==> src/rtl/mem_pkg.sv <==
// Shared definitions for the data-memory initiator.
//   mem_state_t  : FSM state encoding (IDLE, WRITE, READ, RESP)
//   MEM_ADDR_W   : default address width
//   MEM_DATA_W   : default data width
//   MAX_READ_LAT : largest supported read latency (fits the 3-bit counter)
package mem_pkg;

  typedef enum logic [1:0] {
    IDLE  = 2'd0,
    WRITE = 2'd1,
    READ  = 2'd2,
    RESP  = 2'd3
  } mem_state_t;

  localparam int unsigned MEM_ADDR_W   = 16;
  localparam int unsigned MEM_DATA_W   = 16;
  localparam int unsigned MAX_READ_LAT = 7;
  localparam int unsigned LAT_CNT_W    = 3;

endpackage

==> src/rtl/mem_master.sv <==
// mem_master: initiator side of the 16-bit data-memory port.
// Accepts one load/store at a time over a valid/ready request channel,
// drives memwrite/memread/address/writedata into Memory, samples readdata
// after READ_LAT cycles of memread and returns it on a buffered response.
//
// Ports
//   clk, rst_n                 clock (rising edge), async active-low reset
//   req_valid/req_ready        request handshake
//   req_write/addr/wdata       request fields (sampled only at accept)
//   rsp_valid/rsp_ready        load-response handshake
//   rsp_rdata                  load data, stable while rsp_valid
//   busy                       high whenever the FSM is not IDLE
//   memwrite/memread           memory strobes (mutually exclusive)
//   address/writedata          memory address / store data
//   readdata                   memory read data
module mem_master
  import mem_pkg::*;
#(
  parameter int unsigned ADDR_W   = MEM_ADDR_W,
  parameter int unsigned DATA_W   = MEM_DATA_W,
  parameter int unsigned READ_LAT = 1
) (
  input  logic              clk,
  input  logic              rst_n,
  input  logic              req_valid,
  output logic              req_ready,
  input  logic              req_write,
  input  logic [ADDR_W-1:0] req_addr,
  input  logic [DATA_W-1:0] req_wdata,
  output logic              rsp_valid,
  input  logic              rsp_ready,
  output logic [DATA_W-1:0] rsp_rdata,
  output logic              busy,
  output logic              memwrite,
  output logic              memread,
  output logic [ADDR_W-1:0] address,
  output logic [DATA_W-1:0] writedata,
  input  logic [DATA_W-1:0] readdata
);

  if (READ_LAT < 1 || READ_LAT > MAX_READ_LAT) begin : g_bad_read_lat
    $error("mem_master: READ_LAT=%0d outside 1..%0d", READ_LAT, MAX_READ_LAT);
  end

  localparam logic [LAT_CNT_W-1:0] LAT_LOAD = LAT_CNT_W'(READ_LAT - 1);

  mem_state_t           state_q;
  logic [LAT_CNT_W-1:0] cnt_q;
  logic [ADDR_W-1:0]    address_q;
  logic [DATA_W-1:0]    writedata_q;
  logic [DATA_W-1:0]    rsp_rdata_q;

  always_ff @(posedge clk or negedge rst_n) begin
    if (!rst_n) begin
      state_q     <= IDLE;
      cnt_q       <= '0;
      address_q   <= '0;
      writedata_q <= '0;
      rsp_rdata_q <= '0;
    end else begin
      case (state_q)
        IDLE: begin
          if (req_valid) begin
            address_q <= req_addr;
            if (req_write) begin
              writedata_q <= req_wdata;
              state_q     <= WRITE;
            end else begin
              cnt_q   <= LAT_LOAD;
              state_q <= READ;
            end
          end
        end
        WRITE: begin
          // writedata is only meaningful alongside memwrite
          writedata_q <= '0;
          state_q     <= IDLE;
        end
        READ: begin
          if (cnt_q == '0) begin
            rsp_rdata_q <= readdata;
            state_q     <= RESP;
          end else begin
            cnt_q <= cnt_q - LAT_CNT_W'(1);
          end
        end
        RESP: begin
          if (rsp_ready) state_q <= IDLE;
        end
        default: state_q <= IDLE;
      endcase
    end
  end

  // Strobes and handshake outputs decode the state register only, so reset
  // drops them immediately and no input reaches an output combinationally.
  assign req_ready = (state_q == IDLE);
  assign busy      = (state_q != IDLE);
  assign memwrite  = (state_q == WRITE);
  assign memread   = (state_q == READ);
  assign rsp_valid = (state_q == RESP);
  assign address   = address_q;
  assign writedata = writedata_q;
  assign rsp_rdata = rsp_rdata_q;

endmodule

==> config.mk <==
export PLATFORM = ihp-sg13g2
export DESIGN_NAME = mem_master
export DESIGN_NICKNAME = d
export VERILOG_FILES = /design/src/rtl/mem_pkg.sv /design/src/rtl/mem_master.sv
export SDC_FILE = /design/constraint.sdc
export NUM_CORES = 1
export LEC_CHECK = 0
export BUFFER_PORTS_ARGS = -buffer_cell sg13g2_buf_4
export CAP_MARGIN = 5
export CORE_MARGIN = 25
export CORE_UTILIZATION = 40
export CTS_CLUSTER_DIAMETER = 100
export CTS_CLUSTER_SIZE = 8
export DETAILED_ROUTE_END_ITERATION = 10
export PLACE_DENSITY = 0.76
export SYNTH_ARGS = -nofsm -noshare
export SYNTH_HDL_FRONTEND = slang
export SYNTH_SLANG_ARGS = --single-unit
==> constraint.sdc <==
create_clock -name clk -period 1.1 [get_ports clk]
set_input_delay 0.055 -clock clk [delete_from_list [all_inputs] [get_ports clk]]
set_output_delay 0.055 -clock clk [all_outputs]
set_load 0.05 [all_outputs]
; ---- Word level (Yosys, flattened, before mapping)
; Index checks and enable logic that the tools add are counted.
; Widths: inputs -> output; s select.
[op_classes]
addsub = 1
n_eq_ne = 9
reduce_logical = 10
mux = 12
[ops]
columns = op, count
row1 = $mux 16, 2
row2 = $pmux 16 s2, 1
row3 = $mux 3, 3
row4 = $mux 2, 4
row5 = $pmux 2 s4, 1
row6 = $ne 2x1->1 const B, 3
row7 = $ne 2x2->1 const B, 3
row8 = $pmux 3 s2, 1
row9 = $reduce_and 3->1, 2
row10 = $reduce_bool 2->1, 3
row11 = $eq 2x2->1 const B, 2
row12 = $reduce_and 2->1, 2
row13 = $reduce_and 4->1, 1
row14 = $logic_not 3->1, 1
row15 = $sub 3x1->3 const B, 1
row16 = $eq 2x1->1 const B, 1
row17 = $logic_not 2->1, 1
[word_totals]
output_inout_bits = 53
wordCells = 37
input_bits = 53
reg_bits = 53

; ---- Logic depth before layout (Yosys ltp)
; Gate-level depths: netlist (run 1).
[logic_depth]
depth_word = 3
depth_mapped = 6
mapped_depth_nobuf = 4

; ---- Worst setup path before layout (run 1)
; No wires, ideal clock.
[synth_path]
path_kind = register to register
startpoint = reg state_q[1]
endpoint = reg rsp_rdata_q[10] (netlist: rsp_rdata[10])
n_path_buf = 2
slack_ns = 0.028
setup_ns = 0.121
period_less_slack_ns = 1.072
stages_incl_launch_ff = 7
arrival_time_ns = 0.952
required_time_ns = 0.979
cell_sequence = dfrbpq_1 > inv_4 > nor2_2 > nand3_1 > buf_4 > buf_8 > mux2_1
[synth_via]
elab_chain_len = 2
[synth_rtl]
columns = item, line_no
row1 = "start, declared", mem_master.sv:47  ; mem_state_t state_q;
row2 = "start signal, assigned", mem_master.sv:55  ; state_q <= IDLE;
row3 = "start signal, assigned", mem_master.sv:67  ; state_q <= WRITE;
row4 = "start signal, assigned", mem_master.sv:70  ; state_q <= READ;
row5 = $eq 2x2->1, n/a
row6 = via memread, mem_master.sv:35  ; output logic memread,
row7 = $reduce_and 2->1 (no source line), n/a
row8 = "end signal, assigned", mem_master.sv:81  ; rsp_rdata_q <= readdata;
row9 = "end, declared", mem_master.sv:51  ; logic [DATA_W-1:0] rsp_rdata_q;
; The timed path passes the listed nets, and every way through them passes these cells.
; A chain may end at the register's enable or synchronous reset.

; ---- Worst setup path in the final report (run 1)
[layout_path]
startpoint = reg state_q[1]
endpoint = reg rsp_rdata_q[8] (netlist: rsp_rdata[8])
[layout_via]
elab_chain_len = 2
[layout_rtl]
columns = item, line_no
row1 = $eq 2x2->1, mem_master.sv:61  ; case (state_q)
row2 = $reduce_and 2->1 (no source line), n/a
; No other way between the ends.

==> metrics.csv, run 1 <==
stage;metric;value;unit
layout;nets;393;
run;Max Cap Viol;0;
detailed_routing;final wirelength;9852;um
layout;area grow syn2layout;60.59;%
detailed_routing;post-detailed-route wirelength per cell;28.89;um
sta;Tcrit/Tclk final;91.56;%
clock_tree;CTS buffer count;9;
layout;number of diodes;0;
sta;setup violators final;0;
synthesis;largest family of logic cells by synthesized area;multiplexers;
global_routing;first-pass GRT wire length;14140;um
critical_path;Setup crit start kind;flip-flop;
clock_tree;clk slew on worst S/H paths;0.05;ns
placed_design;Post-DP HPWL;7899;um
power_and_ir_drop;Max VDD drop;9756;uV
detailed_routing;DR iter-0 viols;68;
synthesis;Compound-Gate Fraction of Synth Area;5.809;%
sta;final hold viol count;0;
status;status;complete, no violations;
critical_path;worst r2r src;state_q[1]$_DFFE_PN0P_;
detailed_routing;DRC viols;0;
critical_path;CP Class;reg2reg;
layout;fill count;412;
floorplanning;die height;148.8;um
global_routing;number of global-route vias before repair;1903;
detailed_routing;Vias;1778;
clock_tree;Worst-Skew Late Latency;0.23;ns
synthesis;Mapped Area;3905;sq um
global_routing;total track usage;6.036;%
critical_path;FF-to-FF path depth;6;
sta;pins over their fanout limit;0;
sta;Worst Clk Skew;0.004511;ns
clock_tree;Bufs on Longest Clock Path;2;
layout;fraction of final layout cells sized beyond drive strength 1;37.24;%
synthesis;simple-gate share of the synthesized area;7.110;%
critical_path;slowest CP cell;dfrbpq_2;
sta;pin slew with the least headroom to its limit;0.2301;ns
sta;fmax;992.9;MHz
global_routing;initial antenna violation count;0;
critical_path;cell chain of the critical path;inv_4 > nor2_2 > nand3_1 > buf_1 > buf_2 > mux2_1;
synthesis;Yosys reg bits;53;
critical_path;CP required;1.21;ns
sta;Slew Limit Fails;0;
critical_path;CP max stage delay;0.23;ns
synthesis;mux cell area share after synthesis;15.33;%
synthesis;post-synthesis xor/xnor area fraction;0;%
floorplanning;Die W;148.8;um
synthesis;Synth warnings;1;
layout;design area;6271;sq um
power_and_ir_drop;Pwr Total;0.009065;W
power_and_ir_drop;PwrDens;1446;nW/um^2
power_and_ir_drop;leakage;249.6;nW
floorplanning;Core ar.;9253;sq um
floorplanning;TAP cells;0;
sta;post-layout minimum cycle time;1.007;ns
sta;hold_ws;0.01521;ns
synthesis;count of different cell masters after synthesis;18;
critical_path;worst r2r dst;rsp_rdata[8]$_DFFE_PN0P_;
floorplanning;die footprint;22140;sq um
floorplanning;site row count;25;
sta;Worst slew margin;90.82;%
synthesis;post-synthesis sequential area ratio;66.50;%
synthesis;Avg Cell Area, Syn;22.97;sq um
placed_design;RePlAce Congestion;0.5616;
floorplanning;Initial Utilization;42.20;%
detailed_routing;Via density;5.214;
clock_tree;root buf cell;buf_4;
critical_path;worst-path maximum fanout;8;
detailed_routing;ANT nets after route;0;
global_routing;largest net degree at the start of global routing;9;
placed_design;I/O Buffers;105;
critical_path;WP data arrival;1.12;ns
floorplanning;num ports;106;
layout;multi-input logic area;1110;sq um
placed_design;placed inst area;5521;sq um
hold_path;Hold WC Path Type;in2async;
synthesis;syn_nets;223;
clock_tree;TritonCTS clock tree;done;
layout;Register Area;2598;sq um
global_routing;Congestion Overflow GR;0;
detailed_routing;drt pass-1 iters;4;
clock_tree;CTS H-Tree Depth;3;
critical_path;R2R Setup Slk;0.09;ns
clock_tree;clk sinks;53;
sta;final setup TNS;0;ns
critical_path;Worst Setup End Kind;flip-flop;
synthesis;synthesized instance count;170;
[area by class of cell]
cell class | instances | area share [%]
clock buffer | 9 | 2.083
inverter | 21 | 1.910
multi-input combinational | 89 | 17.71
timing repair buffer | 166 | 36.60
clock inverter | 3 | 0.2604
sequential | 53 | 41.44
[worst max-delay path: cells and delay by family (launching register included)]
kind / cells / cell delay, ns
flip-flops: 1 / 0.23
AND/OR/NAND/NOR: 2 / 0.20
multiplexers: 1 / 0.16
buffers and inverters: 3 / 0.30
[synth_stat cells]
master    instances  area [sq um]
buf_4             2         29.03
nand3_1          19         172.4
o21ai_1          20         181.4
nor4_1            1         10.89
nand2_2           1         10.89
mux2_1           33         598.8
dfrbpq_1         53          2596
inv_4             1         10.89
nor2_2            2         21.77
buf_2             2         18.14
nor2b_1           1         9.072
a21oi_1           5         45.36
nand2_1           3         21.77
nor2_1            3         21.77
buf_1             2         14.52
nand2b_1          1         9.072
inv_1            20         108.9
buf_8             1         23.59
[repair_timing]
action | 4_1_cts | 5_1_grt
endpoints found under the setup margin | 1 | 17
resized for setup | 1 | 2
pin swaps | 0 | 1
hold buffers | 17 | 18
setup buffers | 0 | 3
endpoints found under the hold margin | 17 | 18
[power by group]
group	internal, W	switching [W]	total, W
logic	0.00175	0.00244	0.00419
clock network	0.000310	0.000397	0.000707
registers	0.00383	0.000336	0.00417
[registers in the layout, summed over array words and instances (netlist names)]
signal	count
address	16
rsp_rdata	16
writedata	16
cnt_q	3
state_q	2
[cell families after synthesis]
logic type / Yosys count
DFF: 53
AOI/OAI and AO/OA: 25
muxes: 33
and+or+nand+nor: 31
buffers and inverters: 28
[worst max path at each step]
stage	start	to	slack (ns)	cells after the start
after floorplan	state_q[1]$_DFFE_PN0P_	rsp_rdata[10]$_DFFE_PN0P_	0.03	6
after global placement	state_q[1]$_DFFE_PN0P_	rsp_rdata[3]$_DFFE_PN0P_	0.12	5
after detailed placement	state_q[1]$_DFFE_PN0P_	rsp_rdata[14]$_DFFE_PN0P_	0.05	6
after CTS	state_q[1]$_DFFE_PN0P_	rsp_rdata[8]$_DFFE_PN0P_	0.03	6
after global routing	state_q[1]$_DFFE_PN0P_	rsp_rdata[8]$_DFFE_PN0P_	-0.009	6
final	state_q[1]$_DFFE_PN0P_	rsp_rdata[8]$_DFFE_PN0P_	0.09	6
[metal layers]
metal	GRT usage, %	wire (um)	up-vias
Metal1	-	-	958
Metal3	8.419	3784	10
Metal5	0	18	-
Metal4	0	58	2
Metal2	16.73	5991	808
[per-stage QoR]
| step | util (%) | cells | setup WS (ns) |
|---|---|---|---|
| finish | 67.76 | 341 | 0.09287 |
| global route | 67.76 | 341 | -0.008916 |
| CTS | 64.29 | 320 | 0.03314 |
| detailed placement | 59.67 | 291 | 0.05183 |
| global placement | 59.67 | 291 | 0.1151 |
| floorplan | - | 170 | 0.02757 |
[layout by cell type, fill, tap and decap left out, types with 2 or more instances in the layout]
cell,instances
nand2_1,2
dfrbpq_1,52
buf_2,6
nand2_2,2
nor2_2,3
mux2_1,33
dlygate4sd3_1,35
buf_1,20
inv_1,23
nor2_1,2
buf_4,114
nand3_1,19
o21ai_1,20
a21oi_1,5
(Power assumes the default switching activity.)
==> run 2, diff against run 1 <==
--- a/config.mk
+++ b/config.mk
@@ -8,11 +8,10 @@
 export BUFFER_PORTS_ARGS = -buffer_cell sg13g2_buf_4
 export CAP_MARGIN = 5
 export CORE_MARGIN = 25
-export CORE_UTILIZATION = 40
+export CORE_UTILIZATION = 30
 export CTS_CLUSTER_DIAMETER = 100
 export CTS_CLUSTER_SIZE = 8
 export DETAILED_ROUTE_END_ITERATION = 10
-export PLACE_DENSITY = 0.76
 export SYNTH_ARGS = -nofsm -noshare
 export SYNTH_HDL_FRONTEND = slang
 export SYNTH_SLANG_ARGS = --single-unit
==> run 2 against run 1 <==
Net effect: final area rose by 3.4%; first-iteration DRC count fell by 5.9%; register-to-register slack improved by 0.03 ns; die area rose by 22%; largest cell class unchanged; largest power group unchanged; highest routed layer is now Metal4.
==> metrics.csv, run 2 (synthesis results as in run 1) <==
stage;metric;value;unit
critical_path;slowest CP cell;dfrbpq_2;
sta;hold_ws;0.02716;ns
detailed_routing;Vias;1763;
sta;final setup TNS;0;ns
sta;pins over their fanout limit;0;
floorplanning;Die W;164.1;um
critical_path;Setup crit start kind;flip-flop;
sta;fmax;1023;MHz
layout;nets;404;
layout;fraction of final layout cells sized beyond drive strength 1;36.93;%
hold_path;Hold Path Origin;req_addr[8];
layout;number of diodes;0;
floorplanning;TAP cells;0;
critical_path;Worst Setup End Kind;flip-flop;
placed_design;placed inst area;5545;sq um
clock_tree;Bufs on Longest Clock Path;2;
critical_path;CP max stage delay;0.23;ns
floorplanning;die footprint;26920;sq um
layout;area grow syn2layout;66.03;%
layout;design area;6483;sq um
global_routing;number of global-route vias before repair;1947;
placed_design;Post-DP HPWL;7899;um
clock_tree;CTS buffer count;9;
global_routing;first-pass GRT wire length;14530;um
critical_path;CP required;1.21;ns
floorplanning;Initial Utilization;31.44;%
clock_tree;clk sinks;53;
critical_path;Top delay family on crit path;buffers and inverters;
placed_design;RePlAce Congestion;0.5513;
sta;setup violators final;0;
run;Max Cap Viol;0;
clock_tree;TritonCTS clock tree;done;
detailed_routing;DR WL Metal4;10;um
floorplanning;die height;164.1;um
layout;post-layout util;52.21;%
clock_tree;CTS H-Tree Depth;3;
global_routing;total track usage;5.128;%
clock_tree;clk slew on worst S/H paths;0.05;ns
sta;final hold viol count;0;
sta;Tcrit/Tclk final;88.85;%
sta;pin slew with the least headroom to its limit;0.2304;ns
detailed_routing;final wirelength;10070;um
global_routing;initial antenna violation count;0;
critical_path;FF-to-FF path depth;6;
critical_path;worst-path maximum fanout;8;
detailed_routing;DR WL Metal3;4176;um
sta;Worst Clk Skew;0.005143;ns
detailed_routing;DRT Metal2 WL;5882;um
sta;post-layout minimum cycle time;0.9773;ns
status;status;complete, no violations;
layout;most frequent cells in the layout;116 x buf_4, 52 x dfrbpq_1, 48 x dlygate4sd3_1, 33 x mux2_1, 23 x inv_1;
detailed_routing;post-detailed-route wirelength per cell;28.61;um
detailed_routing;Via density;5.009;
critical_path;Setup crit end;rsp_rdata[11]$_DFFE_PN0P_;
placed_design;Placed Instances;292;
placed_design;I/O Buffers;105;
floorplanning;Core ar.;12420;sq um
floorplanning;site row count;29;
sta;unrepaired setup endpoints after global routing;false;
global_routing;Congestion Overflow GR;0;
critical_path;CP Class;reg2reg;
critical_path;worst r2r src;state_q[1]$_DFFE_PN0P_;
clock_tree;root buf cell;buf_4;
power_and_ir_drop;PwrDens;1406;nW/um^2
global_routing;largest net degree at the start of global routing;9;
critical_path;R2R Setup Slk;0.12;ns
sta;Worst slew margin;90.81;%
critical_path;Critical path buffers and inverters;3;
sta;Slew Limit Fails;0;
floorplanning;num ports;106;
hold_path;Hold WC Path Type;in2reg;
critical_path;WP data arrival;1.09;ns
layout;Post-Layout Cell Count;352;
power_and_ir_drop;Max VDD drop;20680;uV
detailed_routing;DRC viols;0;
critical_path;cell chain of the critical path;inv_4 > nor2_2 > nand3_1 > buf_1 > buf_4 > mux2_1;
layout;commonest non-fill, non-tap cell in the layout;buf_4;
power_and_ir_drop;leakage;434.7;nW
detailed_routing;drt pass-1 iters;3;
clock_tree;Worst-Skew Late Latency;0.23;ns
detailed_routing;ANT nets after route;0;
critical_path;worst r2r dst;rsp_rdata[11]$_DFFE_PN0P_;
detailed_routing;DR iter-0 viols;64;
critical_path;CP startpoint;state_q[1]$_DFFE_PN0P_;
critical_path;critical path depth;6;
-- run 2: cell count changes in the layout (fill, tap and decap cells not counted), sizes merged --
| cell | change |
|---|---|
| dlygate4sd3 | +13 |
| buf | -2 |
-- run 2: where the power goes --
group          internal [W]  switching [W]
clock network      0.000310       0.000398
registers           0.00383       0.000333
logic               0.00179        0.00245
total               0.00593        0.00318
-- run 2: worst min path at each step --
stage	endpoint	cells after the start
3_5_place_dp	writedata[13]$_DFFE_PN0P_	3
5_1_grt	address[8]$_DFFE_PN0P_	2
6_report	address[8]$_DFFE_PN0P_	2
3_3_place_gp	state_q[1]$_DFFE_PN0P_	2
2_1_floorplan	state_q[1]$_DFFE_PN0P_	1
4_1_cts	rsp_rdata[3]$_DFFE_PN0P_	2
-- run 2: stage by stage --
stage	setup WS [ns]	power, W
5_1_grt	0.01166	0.009588
6_report	0.1227	0.009115
4_1_cts	0.01164	0.009184
3_3_place_gp	0.03157	0.008344
2_1_floorplan	0.02757	0.006729
3_5_place_dp	0.02700	0.008390
-- run 2: timing repair --
action | in CTS | in global routing
endpoints found under the setup margin | 0 | 16
hold buffers | 29 | 19
resized for setup | 0 | 3
hold endpoints to repair | 29 | 19
setup buffers | 0 | 0
-- run 2: routing by layer --
metal,vias to the layer above,GRT usage [%],part of all wire [%]
Metal1,983,-,-
Metal2,778,13.50,58
Metal3,2,7.682,41
Metal4,0,0,0.099
Metal5,-,0,0
-- run 2: cell type report --
class,instances,area [sq um]
timing repair buffer,177,2511
inverter,21,119.8
sequential,53,2598
fill,669,5935
multi-input combinational,89,1107
clock buffer,9,130.6
clock inverter,3,16.33
